$ cat src/rtl/cache_arbiter.sv
`default_nettype none
// ============================================================================
//  Module      : cache_arbiter
//  Description : Serves I-cache and D-cache line misses one at a time on a
//                single physical-memory port. Ties go round-robin. Address
//                and write data are latched at grant.
//  Revision    : 1.0 - initial release
// ============================================================================
module cache_arbiter #(
   parameter int LINE_WIDTH = 256,
   parameter int ADDR_WIDTH = 32
) (
   input  logic                  clk,
   input  logic                  rst,
   // I-cache side
   input  logic                  icache_read,
   input  logic [ADDR_WIDTH-1:0] icache_address,
   output logic [LINE_WIDTH-1:0] icache_rdata,
   output logic                  icache_resp,
   // D-cache side
   input  logic                  dcache_read,
   input  logic                  dcache_write,
   input  logic [ADDR_WIDTH-1:0] dcache_address,
   input  logic [LINE_WIDTH-1:0] dcache_wdata,
   output logic [LINE_WIDTH-1:0] dcache_rdata,
   output logic                  dcache_resp,
   // Physical-memory side
   output logic                  pmem_read,
   output logic                  pmem_write,
   output logic [ADDR_WIDTH-1:0] pmem_address,
   output logic [LINE_WIDTH-1:0] pmem_wdata,
   input  logic [LINE_WIDTH-1:0] pmem_rdata,
   input  logic                  pmem_resp
);

   typedef enum logic [1:0] {
      ST_IDLE  = 2'd0,
      ST_SERVE = 2'd1,
      ST_DONE  = 2'd2
   } state_t;

   state_t                state_q, state_d;
   logic                  grant_dcache_q, grant_dcache_d;
   logic                  last_grant_dcache_q, last_grant_dcache_d;
   logic                  op_write_q, op_write_d;
   logic [ADDR_WIDTH-1:0] addr_q, addr_d;
   logic [LINE_WIDTH-1:0] wdata_q, wdata_d;

   logic                  w_ireq;
   logic                  w_dreq;
   logic                  w_pick_dcache;
   logic                  w_serve;

   assign w_ireq  = icache_read;
   assign w_dreq  = dcache_read | dcache_write;
   // D wins when alone, or on a tie when I was the previous owner.
   assign w_pick_dcache = w_dreq & (~w_ireq | ~last_grant_dcache_q);
   assign w_serve = (state_q == ST_SERVE);

   // Next-state and grant-latch logic; inputs are only looked at in IDLE.
   always_comb begin
      state_d             = state_q;
      grant_dcache_d      = grant_dcache_q;
      last_grant_dcache_d = last_grant_dcache_q;
      op_write_d          = op_write_q;
      addr_d              = addr_q;
      wdata_d             = wdata_q;
      case (state_q)
         ST_IDLE: begin
            if (w_ireq || w_dreq) begin
               grant_dcache_d      = w_pick_dcache;
               last_grant_dcache_d = w_pick_dcache;
               // Write wins over read if the D-cache asserts both.
               op_write_d          = w_pick_dcache & dcache_write;
               addr_d              = w_pick_dcache ? dcache_address : icache_address;
               if (w_pick_dcache && dcache_write) begin
                  wdata_d = dcache_wdata;
               end
               state_d = ST_SERVE;
            end
         end
         ST_SERVE: begin
            if (pmem_resp) begin
               state_d = ST_DONE;
            end
         end
         ST_DONE: begin
            // Guard cycle: a requester still holding its request is not regranted.
            state_d = ST_IDLE;
         end
         default: begin
            state_d = ST_IDLE;
         end
      endcase
   end

   // State and latched-transaction registers, cleared asynchronously.
   always_ff @(posedge clk or posedge rst) begin
      if (rst) begin
         state_q             <= ST_IDLE;
         grant_dcache_q      <= 1'b0;
         last_grant_dcache_q <= 1'b0;
         op_write_q          <= 1'b0;
         addr_q              <= '0;
         wdata_q             <= '0;
      end else begin
         state_q             <= state_d;
         grant_dcache_q      <= grant_dcache_d;
         last_grant_dcache_q <= last_grant_dcache_d;
         op_write_q          <= op_write_d;
         addr_q              <= addr_d;
         wdata_q             <= wdata_d;
      end
   end

   // Strobes come straight from registered state so reset drops them at once.
   assign pmem_read    = w_serve & ~op_write_q;
   assign pmem_write   = w_serve & op_write_q;
   assign pmem_address = addr_q;
   assign pmem_wdata   = wdata_q;

   assign icache_resp  = w_serve & ~grant_dcache_q & pmem_resp;
   assign dcache_resp  = w_serve & grant_dcache_q & pmem_resp;
   assign icache_rdata = pmem_rdata;
   assign dcache_rdata = pmem_rdata;

endmodule
`default_nettype wire

$ cat config.mk
export PLATFORM = ihp-sg13g2
export DESIGN_NAME = cache_arbiter
export DESIGN_NICKNAME = d
export VERILOG_FILES = /design/src/rtl/cache_arbiter.sv
export SDC_FILE = /design/constraint.sdc
export NUM_CORES = 1
export LEC_CHECK = 0
export ABC_AREA = 1
export ABC_CLOCK_PERIOD_IN_PS = 6390
export BUFFER_PORTS_ARGS = -buffer_cell sg13g2_buf_2
export CORE_AREA = 18 18 455 458
export DETAILED_ROUTE_END_ITERATION = 7
export DIE_AREA = 0 0 473 476
export GPL_TIMING_DRIVEN = 0
export PLACE_DENSITY = 0.41
export SETUP_SLACK_MARGIN = 0.02
export SKIP_LAST_GASP = 1
export SLEW_MARGIN = 5
export SYNTH_ARGS = -nofsm -noshare
export SYNTH_HDL_FRONTEND = slang
export SYNTH_SLANG_ARGS = --single-unit
$ cat constraint.sdc
create_clock -name clk -period 6.39 [get_ports clk]
set_clock_uncertainty 0.15 [all_clocks]
set_input_delay 0.639 -clock clk [delete_from_list [all_inputs] [get_ports clk]]
set_output_delay 0.639 -clock clk [all_outputs]
set_load 0.01 [all_outputs]
* After elaboration in Yosys (flattened, before gate mapping)
Index checks and enable logic that the tools add are counted.
** Word-level totals
- Register bits after elaboration :: 292
- Logic and storage cells :: 31
** Cells by class
- Equal/unequal tests :: 3
- Mux-type cells :: 4
- Reduce and logical (&&, ||, !) cells :: 6
- Bitwise gates (word level) :: 13
** Operator list (number)
- 2-to-1 mux 32 bit :: 1
- AND 1 bit :: 8
- 2-to-1 mux 2 bit :: 2
- inequality test 2 bit, second input constant :: 2
- case mux 2 bit (2 select lines) :: 1
- AND reduction 2 bit :: 2
- NOT 1 bit :: 3
- AND reduction 3 bit :: 1
- equality test 2 x 1 -> 1 bit, second input constant :: 1
- logical NOT 2 bit :: 1
- OR 1 bit :: 2
- logical AND 1 bit :: 1
- logical OR 1 bit :: 1

* Logic depth before layout (Yosys ltp)
Gate-level depths: netlist of the first run.
- Depth after elaboration :: 5
- Depth in mapped cells :: 8
- Gate-level depth less buffers :: 6

* Worst setup path after synthesis of the first run
OpenSTA, ideal clock, no wires.
- Path kind :: input to output
- From :: input pmem_resp
- To :: output dcache_resp
- Data arrival time :: 838 ps
- Data required time :: 5601 ps
- Path slack :: 4763 ps
- Cell stages on the path :: 3
- Cells stage by stage :: inv_1 > nor2_1 > and2_1
** On the way
- Word-level cells in the longest chain between the ends :: 1
** Ends and longest elaborated chain
- start, declared :: line 33 : input logic pmem_resp
- AND 1 bit :: line 123 : assign dcache_resp = w_serve & grant_dcache_q & pmem_resp;
- end, declared :: line 26 : output logic dcache_resp,
Every way passes these cells.

* Worst setup path in the final report of the first run
- From :: input icache_read
- To :: register wdata_q[38], in the netlist pmem_wdata[38]
** On the way
- Word-level cells in the longest chain between the ends :: 5
- Elaborated cells on any way between the ends :: 6
- Classes of those cells :: bitwise (3); reduce/logical (3)
** Ends and longest elaborated chain
- start, declared :: line 16 : input logic icache_read,
- NOT 1 bit :: line 57 : assign w_pick_dcache = w_dreq & (~w_ireq | ~last_grant_dcache_q);
- OR 1 bit :: line 57
- AND 1 bit :: line 57
- logical AND 1 bit :: line 76 : if (w_pick_dcache && dcache_write) begin
- AND reduction 3 bit (no source line) (*)
- end signal, assigned :: line 112 : wdata_q <= wdata_d;
- end, declared :: line 47 : logic [LINE_WIDTH-1:0] wdata_q, wdata_d;
Every way passes the cells marked *; elsewhere a longest branch is shown, timed or not.
A chain may end at the register's enable or synchronous reset.

==> results by group, run 1 <==
Floorplanning
  • DIE WIDTH: approximately 470 microns
  • Core ar.: roughly 190000 sq um
  • Die Y: 476 microns
  • I/O pin cnt: between 1000 and 1500
  • Starting Density: 0.140
  • Die area: around 230000 sq um
  • Num rows: 116
  • Well Taps: 0

Setup path
  • Req. time, crit path: ~6.4 ns
  • Crit path DAT: between 2 and 3 ns
  • Worst Setup Path Type: input port to flip-flop
  • Worst path slowest cell: buf_1
  • Slowest cell delay on critical path: around 0.45 ns
  • Crit path cell chain: buf_2, nand2_2, buf_8, nand4_1, buf_8, buf_1, buf_16, buf_1, buf_8, buf_1, nand2_1, o21ai_1
  • R2R cell count: 11
  • Largest fanout on the critical path: 8
  • Crit path capture type: flip-flop
  • Critical Path Source Type: input port

Yosys
  • Most repeated cell in the gate-level netlist after synthesis: buf_1
  • Mapped Cells: 1865
  • Mapped cell area: about 27000 sq um
  • Syn avg cell area: about 14 sq um
  • Yosys Warn Count: 1
  • Sequential fraction of the synthesis area: 0.532
  • Area share of the largest cell type after synthesis: 0.532
  • Seq cells post-synth: just under 300
  • Syn Nets: about 2400
  • Top FF cell, synth: dfrbpq_1
  • Largest area contributor in the netlist: dfrbpq_1
  • Top post-synthesis cells by area: dfrbpq_1 53%, buf_1 14%, nand2_1 8.7%
  • Synth cell types: 18
  • Synth top cells by count: 518 x buf_1, 323 x nand2_1, 296 x inv_1

Power and ir drop
  • Cell Pwr Density: between 200 and 250 nW/um^2
  • Seq pwr share: 0.477
  • Switching Fraction: 0.282
  • Leakage: roughly 9600 nW
  • VDD IR max: roughly 3.7 mV
  • Sw power: ~2.3 mW
  • Gate power share: 0.308
  • Clock network fraction of total power: 0.215
  • Internal power: ~5.9 mW

STA
  • Setup TNS: 0 ns
  • Tcrit/Tclk final: 0.419
  • RSZ-0062 raised after global routing: no
  • Final Critical Period: around 2.7 ns
  • Max-fanout violation count: 0
  • Hold Vio Cnt, Final: 0
  • Setup violations, final: 0
  • Worst slew margin: 0.773
  • Final slew viol count: 0
  • Fmax: 373 MHz
  • Tightest Pin Transition: 0.569 ns

Global route
  • Gr ovfl total: 0
  • Vias in the first global route: around 17000
  • Gr usage total: 0.0805
  • Initial antenna violation count: 10
  • Largest net degree at the start of global routing: 9
  • First-pass GRT wire length: approximately 190000 microns

Cells and area
  • Final instance area: a little over 40000 sq um
  • Post-Route Utilization: 0.211
  • Layout area overhead: 49.8%
  • Share of cells above drive strength 1: 0.395
  • FILL cells: 13900
  • Final #Nets: about 3700

Clock tree
  • Clk buf depth: 3
  • CTS Hold Bufs: 0
  • CTS resizes: 0
  • CTS tree: built
  • Clk Latency, worst-skew pair: 0.28 ns
  • Root Driver: buf_16
  • Clock Sinks: around 290
  • Worst-path clk slew: 0.03 ns
  • H-tree levels: 3
  • Postcts setup bufs: 0
  • TritonCTS Buffers: 46

Route
  • DRT antenna net count: 0
  • Initial DRC count: 964
  • Vias per cell: approximately 5.1
  • Residual DRC: 0
  • Pre-antenna DRT Iters: 4
  • WL/cell: roughly 46 microns
  • DRT Wirelength: about 150000 microns
  • Overall via count from detail_route: between 15000 and 20000

Run
  • Max Cap Viol: 0

Place
  • Buffers on Ports: roughly 1100
  • RD Place Congestion: ~0.83
  • HPWL Detailed: about 130000 microns
  • Area after DPL: 38000 sq um

Hold path
  • Hold crit path type: flip-flop to flip-flop
  • Worst Hold Depth: 2

Run status
  • Status: finished, final reports clean
critical path: cells and delay by family:
family	cells	cell delay, ns
AO/OA/AOI/OAI	1	0.06
AND/OR/NAND/NOR	3	0.22
buffers and inverters	8	1.74
power by group through the flow:
stage / sequential [mW] / combinational, mW / clock, mW
4_1_cts: 3.90 / 2.59 / 1.78
3_3_place_gp: 3.99 / 2.50 / 0
2_1_floorplan: 4.11 / 0.935 / 0
6_report: 3.90 / 2.52 / 1.75
5_1_grt: 3.97 / 2.79 / 1.85
3_5_place_dp: 3.92 / 2.59 / 0
area by class of cell:
class / count / area (sq um) / share of cell area
sequential: 292 / 14300 / 0.355
multi-input combinational: 689 / 5660 / 0.141
clock buffer: 49 / 2220 / 0.0552
inverter: 297 / 1620 / 0.0402
timing repair buffer: 1253 / 11100 / 0.277
clock inverter: 1 / 10.9 / 0.000270
antenna: 4 / 21.8 / 0.000541
buffer: 587 / 5290 / 0.131
logic make-up after synthesis:
logic type      Yosys count  share of synthesized area
flops                   292                      0.532
compound gates          260                     0.0878
simple gates            429                      0.123
buf+inv                 884                      0.257
per-layer routing:
metal	global-route usage	vias to the layer above	part of all wire	wire length [microns]
Metal4	0.0151	14	0.066	9660
Metal2	0.189	7802	0.50	73800
Metal5	0	-	0.00035	51
Metal1	-	7999	-	-
Metal3	0.125	393	0.43	62900
per-stage QoR:
stage                     setup slack (ns)  power (mW)  cells  hold slack, ns
final                                 3.71        8.17   3172           0.131
after detailed placement              3.25        6.51   3118           0.130
after global routing                  3.49        8.61   3172           0.150
after floorplan                      0.467        5.04   1865           0.141
after global placement               -2.95        6.50   2994           0.127
after CTS                             3.59        8.28   3168           0.138
cells in the final DEF (no fill, tap or decap):
cell,Yosys,final
inv_1,296,296
nor3_1,1,1
nand3_1,64,64
inv_2,1,1
and2_1,1,1
inv_4,0,1
a21oi_1,2,2
buf_2,12,1141
nand2b_1,32,32
buf_16,5,54
nand2_1,323,323
nand4_1,1,1
nand2_2,2,2
dfrbpq_1,292,292
buf_8,49,49
buf_1,518,642
antennanp,0,4
buf_4,3,3
o21ai_1,258,258
nor2_1,5,5
path summary, 6_finish.rpt:
path,to,slack (ns),startpoint
max in group asynchronous,pmem_wdata[156],4.25,rst
worst max register to register,pmem_wdata[38],3.91,last_grant_dcache_q
worst min register to register,pmem_wdata[196],0.13,pmem_wdata[196]
worst min-delay path,pmem_wdata[196],0.13,pmem_wdata[196]
worst max-delay path,pmem_wdata[38],3.71,icache_read
min in group asynchronous,pmem_wdata[99],0.81,rst
flip-flops by register name, summed over array words and instances, names as in the netlist:
name and cells:
state_q 2, pmem_wdata 256, last_grant_dcache_q 1, pmem_address 32, op_write_q 1
Note: power is estimated with default switching activity, not from simulation.
==> run 2, diff against run 1 <==
--- a/config.mk
+++ b/config.mk
@@ -6,7 +6,7 @@
 export NUM_CORES = 1
 export LEC_CHECK = 0
 export ABC_AREA = 1
-export ABC_CLOCK_PERIOD_IN_PS = 6390
+export ABC_CLOCK_PERIOD_IN_PS = 2700
 export BUFFER_PORTS_ARGS = -buffer_cell sg13g2_buf_2
 export CORE_AREA = 18 18 455 458
 export DETAILED_ROUTE_END_ITERATION = 7
==> constraint.sdc (replaced) <==
create_clock -name clk -period 2.7 [get_ports clk]
set_clock_uncertainty 0.15 [all_clocks]
set_input_delay 0.27 -clock clk [delete_from_list [all_inputs] [get_ports clk]]
set_output_delay 0.27 -clock clk [all_outputs]
set_load 0.01 [all_outputs]
==> run 2 against run 1 <==
  * Clock-buffer cell count is the same
  * First-iteration DRC count grew 8.6%
  * Via count grew 4.5%
  * Wire length grew 2.7%
  * Non-clock buffer count grew 252
  * Design area grew 10%
  * Critical path depth shrank 1
  * Core utilization grew 2.2 points
  * Hold slack lost 0.087 ns
  * Global-route usage grew 0.25 points
  * Critical endpoint is now pmem_wdata[145]
  * Highest routed layer unchanged
==> results by group, run 2 (synthesized netlist as in run 1, its figures left out) <==
Setup path
  • R2R Setup Slk: 0.47 ns (was 3.91 ns)
  • Crit path capture type: flip-flop (unchanged)
  • Largest fanout on the critical path: 8 (unchanged)
  • R2R cell count: 11 (unchanged)
  • CP dominant cell by count: buf_8
  • Slowest cell delay on critical path: 0.38 ns (was 0.45 ns)
  • Critical Path Source Type: flip-flop (was input port)
  • Req. time, crit path: 2.70 ns (was 6.38 ns)
  • Worst R2R Start: last_grant_dcache_q (unchanged)
  • Crit path DAT: 2.22 ns (was 2.67 ns)
  • Worst Setup Path Type: flip-flop to flip-flop (was input port to flip-flop)
  • Reg-to-reg endpoint: pmem_wdata[145] (was pmem_wdata[38])
  • Worst path slowest cell: buf_1 (unchanged)
  • Crit path cell chain: nand2_2, buf_8, nand4_1, buf_8, buf_2, buf_16, buf_1, buf_8, buf_1, nand2_1, o21ai_1 (was buf_2, nand2_2, buf_8, nand4_1, buf_8, buf_1, buf_16, buf_1, buf_8, buf_1, nand2_1, o21ai_1)

Cells and area
  • FILL cells: 13600 (was 13900)
  • Post-Route Utilization: 0.232 (was 0.211)
  • Final #Nets: 4000 (was 3748)
  • Final Non-Filler Cells: 3436 (was 3172)
  • Layout area overhead: 65.4% (was 49.8%)
  • Final instance area: 44500 sq um (was 40300 sq um)
  • Share of cells above drive strength 1: 0.367 (was 0.395)
  • Leading cell type in the layout, fill and taps excluded: buf_2 (unchanged)
  • Most frequent cells in the layout: 1143 x buf_2, 641 x buf_1, 323 x nand2_1, 295 x inv_1, 292 x dfrbpq_1 (was 1141 x buf_2, 642 x buf_1, 323 x nand2_1, 296 x inv_1, 292 x dfrbpq_1)
  • Max FFs per register: 256 (unchanged)

Clock tree
  • Clk Latency, worst-skew pair: 0.28 ns (about the same)
  • Worst-path clk slew: 0.03 ns (about the same)
  • Clock Sinks: 292 (unchanged)
  • CTS tree: built (unchanged)
  • Root Driver: buf_16 (unchanged)
  • Postcts setup bufs: 0 (unchanged)
  • H-tree levels: 3 (unchanged)
  • TritonCTS Buffers: 46 (unchanged)
  • Clk buf depth: 3 (unchanged)

Floorplanning
  • Die area: 225000 sq um (unchanged)
  • DIE WIDTH: 473 microns (unchanged)
  • Starting Density: 0.140 (unchanged)
  • Core ar.: 191000 sq um (unchanged)
  • I/O pin cnt: 1386 (unchanged)
  • Die Y: 476 microns (unchanged)
  • Num rows: 116 (unchanged)
  • Well Taps: 0 (unchanged)

Route
  • Residual DRC: 0 (unchanged)
  • Vias per cell: 4.93 (was 5.11)
  • DRT Metal2 WL: 75200 microns (was 73800 microns)
  • Overall via count from detail_route: 16900 (was 16200)
  • DRT Wirelength: 150000 microns (was 146000 microns)
  • Metal4 wire len: 9960 microns (was 9660 microns)
  • Initial DRC count: 1047 (was 964)
  • Pre-antenna DRT Iters: 5 (was 4)
  • WL/cell: 43.8 microns (was 46.2 microns)
  • Metal3 Wirelength: 65200 microns (was 62900 microns)
  • DRT antenna net count: 0 (unchanged)

Hold path
  • Hold endpoint: pmem_wdata[29] (was pmem_wdata[196])
  • Worst Hold Depth: 3 (was 2)
  • Hold crit path type: input port to flip-flop (was flip-flop to flip-flop)
  • Hold path start: dcache_wdata[29] (was pmem_wdata[196])

STA
  • Hold Vio Cnt, Final: 0 (unchanged)
  • Max-fanout violation count: 0 (unchanged)
  • Final Critical Period: approximately 2.2 ns
  • Final slew viol count: 0 (unchanged)
  • WHS: 0.0447 ns (was 0.131 ns)
  • Fmax: roughly 450 MHz
  • Final setup margin: 0.471 ns (was 3.71 ns)
  • Tightest Pin Transition: 0.508 ns (was 0.569 ns)
  • RSZ-0062 raised after global routing: no (unchanged)
  • Worst slew margin: 0.797 (was 0.773)
  • Tcrit/Tclk final: 0.826
  • Setup violations, final: 0 (unchanged)
  • Setup TNS: 0 ns (unchanged)

Run status
  • Status: finished, final reports clean (unchanged)

Place
  • Cell count after placement: 3119 (was 3118)
  • Buffers on Ports: 1129 (unchanged)
  • Area after DPL: 38000 sq um (about the same)
  • RD Place Congestion: 0.816 (was 0.835)
  • Pre-CTS WS: -0.0702 ns (was 3.25 ns)
  • HPWL Detailed: 133000 microns (was 131000 microns)

Power and ir drop
  • Leakage: 9480 nW (was 9630 nW)
  • VDD IR max: 11.1 mV (was 3.65 mV)
  • PnR Total Power: 19.6 mW (was 8.17 mW)
  • Cell Pwr Density: 442 nW/um^2 (was 203 nW/um^2)

Global route
  • Largest net degree at the start of global routing: 9 (unchanged)
  • Gr usage total: 0.0830 (was 0.0805)
  • Gr ovfl total: 0 (unchanged)
  • Vias in the first global route: 18300 (was 17100)
  • Initial antenna violation count: 13 (was 10)
  • First-pass GRT wire length: 194000 microns (was 187000 microns)

Run
  • Max Cap Viol: 0 (unchanged)
## run 2: worst max-delay path by stage
stage / cells past startpoint / start / slack, ns / end
6_report: 11 / last_grant_dcache_q / 0.47 / pmem_wdata[145]
5_1_grt: 11 / last_grant_dcache_q / 0.20 / pmem_wdata[138]
4_1_cts: 11 / last_grant_dcache_q / 0.03 / pmem_wdata[39]
3_5_place_dp: 12 / icache_read / -0.07 / pmem_wdata[39]
3_3_place_gp: 2 / rst / -0.47 / pmem_wdata[36]
2_1_floorplan: 1 / rst / 0.80 / last_grant_dcache_q
## run 2: area by class of cell
class | count | area [sq um] | area share
Inverter | 297 | 1620 | 0.0365
Clock buffer | 49 | 2220 | 0.0500
Timing Repair Buffer | 1505 | 15300 | 0.343
Buffer | 587 | 5290 | 0.119
Multi-Input combinational cell | 689 | 5660 | 0.127
Clock inverter | 1 | 10.9 | 0.000245
Antenna cell | 16 | 87.1 | 0.00196
Sequential cell | 292 | 14300 | 0.322
## run 2: where the power goes
part | internal, mW | switching [mW]
Clock | 2.64 | 1.47
Combinational | 2.78 | 3.49
Sequential | 8.63 | 0.616
## run 2: worst max-delay path, delay by kind of cell (launching register included)
kind | cells | cell delay, ns
buffers and inverters | 7 | 1.43
and+or+nand+nor | 3 | 0.24
DFF | 1 | 0.22
AOI/OAI and AO/OA | 1 | 0.05
## run 2: per-layer routing
metal / global-route usage / part of all wire
Metal2: 0.190 / 0.50
Metal3: 0.131 / 0.43
Metal4: 0.0175 / 0.066
Metal5: 0 / 0.00066
## run 2: what timing repair did
action | CTS | global route
resized for setup | 0 | 2
hold endpoints to repair | 252 | 0
setup endpoints to repair | 0 | 58
hold buffers | 251 | 0
==> run 3, diff against run 2 <==
--- a/config.mk
+++ b/config.mk
@@ -5,12 +5,12 @@
 export SDC_FILE = /design/constraint.sdc
 export NUM_CORES = 1
 export LEC_CHECK = 0
-export ABC_AREA = 1
-export ABC_CLOCK_PERIOD_IN_PS = 2700
+export ABC_AREA = 0
+export ABC_CLOCK_PERIOD_IN_PS = 1990
 export BUFFER_PORTS_ARGS = -buffer_cell sg13g2_buf_2
-export CORE_AREA = 18 18 455 458
+export CORE_AREA = 18 18 458 461
 export DETAILED_ROUTE_END_ITERATION = 7
-export DIE_AREA = 0 0 473 476
+export DIE_AREA = 0 0 476 479
 export GPL_TIMING_DRIVEN = 0
 export PLACE_DENSITY = 0.41
 export SETUP_SLACK_MARGIN = 0.02
==> constraint.sdc (replaced) <==
create_clock -name clk -period 1.99 [get_ports clk]
set_clock_uncertainty 0.15 [all_clocks]
set_input_delay 0.199 -clock clk [delete_from_list [all_inputs] [get_ports clk]]
set_output_delay 0.199 -clock clk [all_outputs]
set_load 0.01 [all_outputs]
==> run 3 against run 2 <==
  * Clock power grew 36%
  * Combinational power grew 45%
  * Register-to-register slack lost 0.25 ns
  * Flip-flop and latch count is the same
  * Hold slack gained 0.0080 ns
  * Wire length shrank 18%
  * Fmax grew 26%
  * Global-route usage shrank 1.7 points
  * Critical path depth shrank 3
  * Synthesized cell count shrank 37%
  * Largest power group unchanged
  * Highest routed layer unchanged
==> results by group, run 3 <==
Yosys
  • Most repeated cell in the gate-level netlist after synthesis: buf_1 (unchanged)
  • Seq cells post-synth: 292 (unchanged)
  • Synth top cells by count: 512 x buf_1, 321 x mux2_1, 292 x dfrbpq_1 (was 518 x buf_1, 323 x nand2_1, 296 x inv_1)
  • Yosys Warn Count: 1 (unchanged)
  • Sequential fraction of the synthesis area: 0.564 (was 0.532)
  • Top post-synthesis cells by area: dfrbpq_1 56%, mux2_1 23%, buf_1 15% (was dfrbpq_1 53%, buf_1 14%, nand2_1 8.7%)
  • Syn avg cell area: 21.5 sq um (was 14.4 sq um)
  • Mapped Cells: 1181 (was 1865)
  • Mapped cell area: 25400 sq um (was 26900 sq um)
  • Synth cell types: 17 (was 18)
  • Top FF cell, synth: dfrbpq_1 (unchanged)
  • Largest area contributor in the netlist: dfrbpq_1 (unchanged)
  • Syn Nets: 1763 (was 2447)
  • Area share of the largest cell type after synthesis: 0.564 (was 0.532)

Floorplanning
  • DIE WIDTH: 476 microns (was 473 microns)
  • I/O pin cnt: 1386 (unchanged)
  • Die area: 228000 sq um (was 225000 sq um)
  • Well Taps: 0 (unchanged)
  • Starting Density: 0.132 (was 0.140)
  • Die Y: 479 microns (was 476 microns)
  • Core ar.: 193000 sq um (was 191000 sq um)
  • Num rows: 116 (unchanged)

Power and ir drop
  • Cell Pwr Density: 638 nW/um^2 (was 442 nW/um^2)
  • VDD IR max: 7.62 mV (was 11.1 mV)
  • Leakage: 9730 nW (was 9480 nW)
  • PnR Total Power: 27.7 mW (was 19.6 mW)

Clock tree
  • TritonCTS Buffers: 46 (unchanged)
  • Postcts setup bufs: 0 (unchanged)
  • Clk Latency, worst-skew pair: 0.29 ns (was 0.28 ns)
  • H-tree levels: 3 (unchanged)
  • Clk buf depth: 3 (unchanged)
  • Worst-path clk slew: 0.03 ns (about the same)
  • Root Driver: buf_16 (unchanged)
  • CTS tree: built (unchanged)
  • Clock Sinks: 292 (unchanged)

Setup path
  • Crit path DAT: 1.78 ns (was 2.22 ns)
  • Worst path slowest cell: buf_2 (was buf_1)
  • Req. time, crit path: 2.00 ns (was 2.70 ns)
  • Crit path capture type: flip-flop (unchanged)
  • Worst R2R Start: last_grant_dcache_q (unchanged)
  • Slowest cell delay on critical path: 0.28 ns (was 0.38 ns)
  • Worst Setup Path Type: flip-flop to flip-flop (unchanged)
  • CP dominant cell by count: buf_16 (was buf_8)
  • WP buf/inv: 5 (was 7)
  • Critical Path Source Type: flip-flop (unchanged)
  • R2R cell count: 8 (was 11)
  • Reg-to-reg endpoint: pmem_wdata[238] (was pmem_wdata[145])
  • Crit path max-delay family: buffers and inverters (unchanged)
  • Crit path cell chain: nand2_1, nand3_1, buf_4, buf_16, buf_2, buf_16, buf_1, mux2_1 (was nand2_2, buf_8, nand4_1, buf_8, buf_2, buf_16, buf_1, buf_8, buf_1, nand2_1, o21ai_1)
  • Largest fanout on the critical path: 8 (unchanged)
  • R2R Setup Slk: 0.22 ns (was 0.47 ns)

Cells and area
  • FILL cells: 13300 (was 13600)
  • Layout area overhead: 70.9% (was 65.4%)
  • Register area: 14300 sq um (unchanged)
  • Share of cells above drive strength 1: 0.447 (was 0.367)
  • Final Non-Filler Cells: 2745 (was 3436)
  • Leading cell type in the layout, fill and taps excluded: buf_2 (unchanged)
  • Max FFs per register: 256 (unchanged)
  • Final #Nets: 3321 (was 4000)
  • Most frequent cells in the layout: 1135 x buf_2, 589 x buf_1, 321 x mux2_1, 297 x dlygate4sd3_1, 292 x dfrbpq_1 (was 1143 x buf_2, 641 x buf_1, 323 x nand2_1, 295 x inv_1, 292 x dfrbpq_1)
  • Multi-input logic area: 5950 sq um (was 5660 sq um)

Global route
  • Gr ovfl total: 0 (unchanged)
  • Vias in the first global route: 14400 (was 18300)
  • Gr usage total: 0.0657 (was 0.0830)
  • Initial antenna violation count: 15 (was 13)
  • Largest net degree at the start of global routing: 9 (unchanged)
  • First-pass GRT wire length: 157000 microns (was 194000 microns)

Run status
  • Status: finished, final reports clean (unchanged)

Route
  • WL/cell: 44.7 microns (was 43.8 microns)
  • Vias per cell: 4.82 (was 4.93)
  • Overall via count from detail_route: 13200 (was 16900)
  • Pre-antenna DRT Iters: 4 (was 5)
  • Residual DRC: 0 (unchanged)
  • DRT antenna net count: 0 (unchanged)
  • Initial DRC count: 820 (was 1047)
  • DRT Wirelength: 123000 microns (was 150000 microns)

Hold path
  • Hold crit path type: input port to flip-flop (unchanged)
  • Hold path start: icache_address[23] (was dcache_wdata[29])
  • Hold endpoint: pmem_address[23] (was pmem_wdata[29])
  • Worst Hold Depth: 3 (unchanged)

STA
  • WHS: 0.0527 ns (was 0.0447 ns)
  • Final slew viol count: 0 (unchanged)
  • Setup violations, final: 0 (unchanged)
  • Fmax: 564 MHz (was 449 MHz)
  • Final Critical Period: 1.77 ns (was 2.23 ns)
  • Hold Vio Cnt, Final: 0 (unchanged)
  • RSZ-0062 raised after global routing: no (unchanged)
  • Worst slew margin: 0.845 (was 0.797)
  • Final setup margin: 0.217 ns (was 0.471 ns)
  • Max-fanout violation count: 0 (unchanged)
  • Setup TNS: 0 ns (unchanged)
  • Tightest Pin Transition: 0.389 ns (was 0.508 ns)
  • Tcrit/Tclk final: 0.891 (was 0.826)

Place
  • HPWL Detailed: 107000 microns (was 133000 microns)
  • RD Place Congestion: 0.757 (was 0.816)
  • Buffers on Ports: 1129 (unchanged)
  • Pre-CTS WS: -0.427 ns (was -0.0702 ns)
  • Cell count after placement: 2394 (was 3119)

Run
  • Max Cap Viol: 0 (unchanged)
[run 3: worst max-delay path by stage]
stage	start	end	cells after the start
floorplan	rst	last_grant_dcache_q	1
global route	last_grant_dcache_q	pmem_wdata[238]	8
CTS	rst	pmem_wdata[126]	8
global placement	rst	pmem_wdata[38]	2
detailed placement	rst	pmem_wdata[126]	8
finish	last_grant_dcache_q	pmem_wdata[238]	8
[run 3: tightest hold or removal path: stages]
cell	delay, ns
buf_2	0.05
mux2_1	0.09
mux2_1	0.08
[run 3: kinds of logic after synthesis]
group | Yosys count | share of synthesized area
AOI/OAI and AO/OA | 3 | 0.00107
buffers and inverters | 553 | 0.201
DFF | 292 | 0.564
muxes | 321 | 0.230
and+or+nand+nor | 12 | 0.00401
[run 3: power breakdown]
| part | internal (mW) | total (mW) | switching, mW |
|---|---|---|---|
| sequential | 12.0 | 13.0 | 0.966 |
| clock | 3.59 | 5.61 | 2.01 |
| combinational | 5.16 | 9.09 | 3.93 |
[run 3: timing repair]
| action | 4_1_cts | 5_1_grt |
|---|---|---|
| setup endpoints to repair | 150 | 52 |
| hold buffers | 273 | 24 |
| hold endpoints to repair | 266 | 14 |
| resized for setup | 4 | 4 |
[run 3: area by class of cell]
cell class,count,area share
multi-input cells,336,0.137
inverters,4,0.000628
repair buffers,1510,0.363
plain buffers,549,0.117
diodes,4,0.000502
clock buffers,49,0.0513
clock inverters,1,0.000251
flip-flops and latches,292,0.330
[run 3: metal layers]
layer / routed length (microns) / track usage
Metal4: 4280 / 0.00387
Metal3: 56600 / 0.111
Metal5: 161 / 0
Metal2: 61700 / 0.152
[run 3: metrics by stage]
step / instance area (sq um) / util
after detailed placement: 36200 / 0.188
after global routing: 43300 / 0.225
after global placement: 35600 / 0.185
after CTS: 42900 / 0.223
after floorplan: 25400 / -
final: 43300 / 0.225
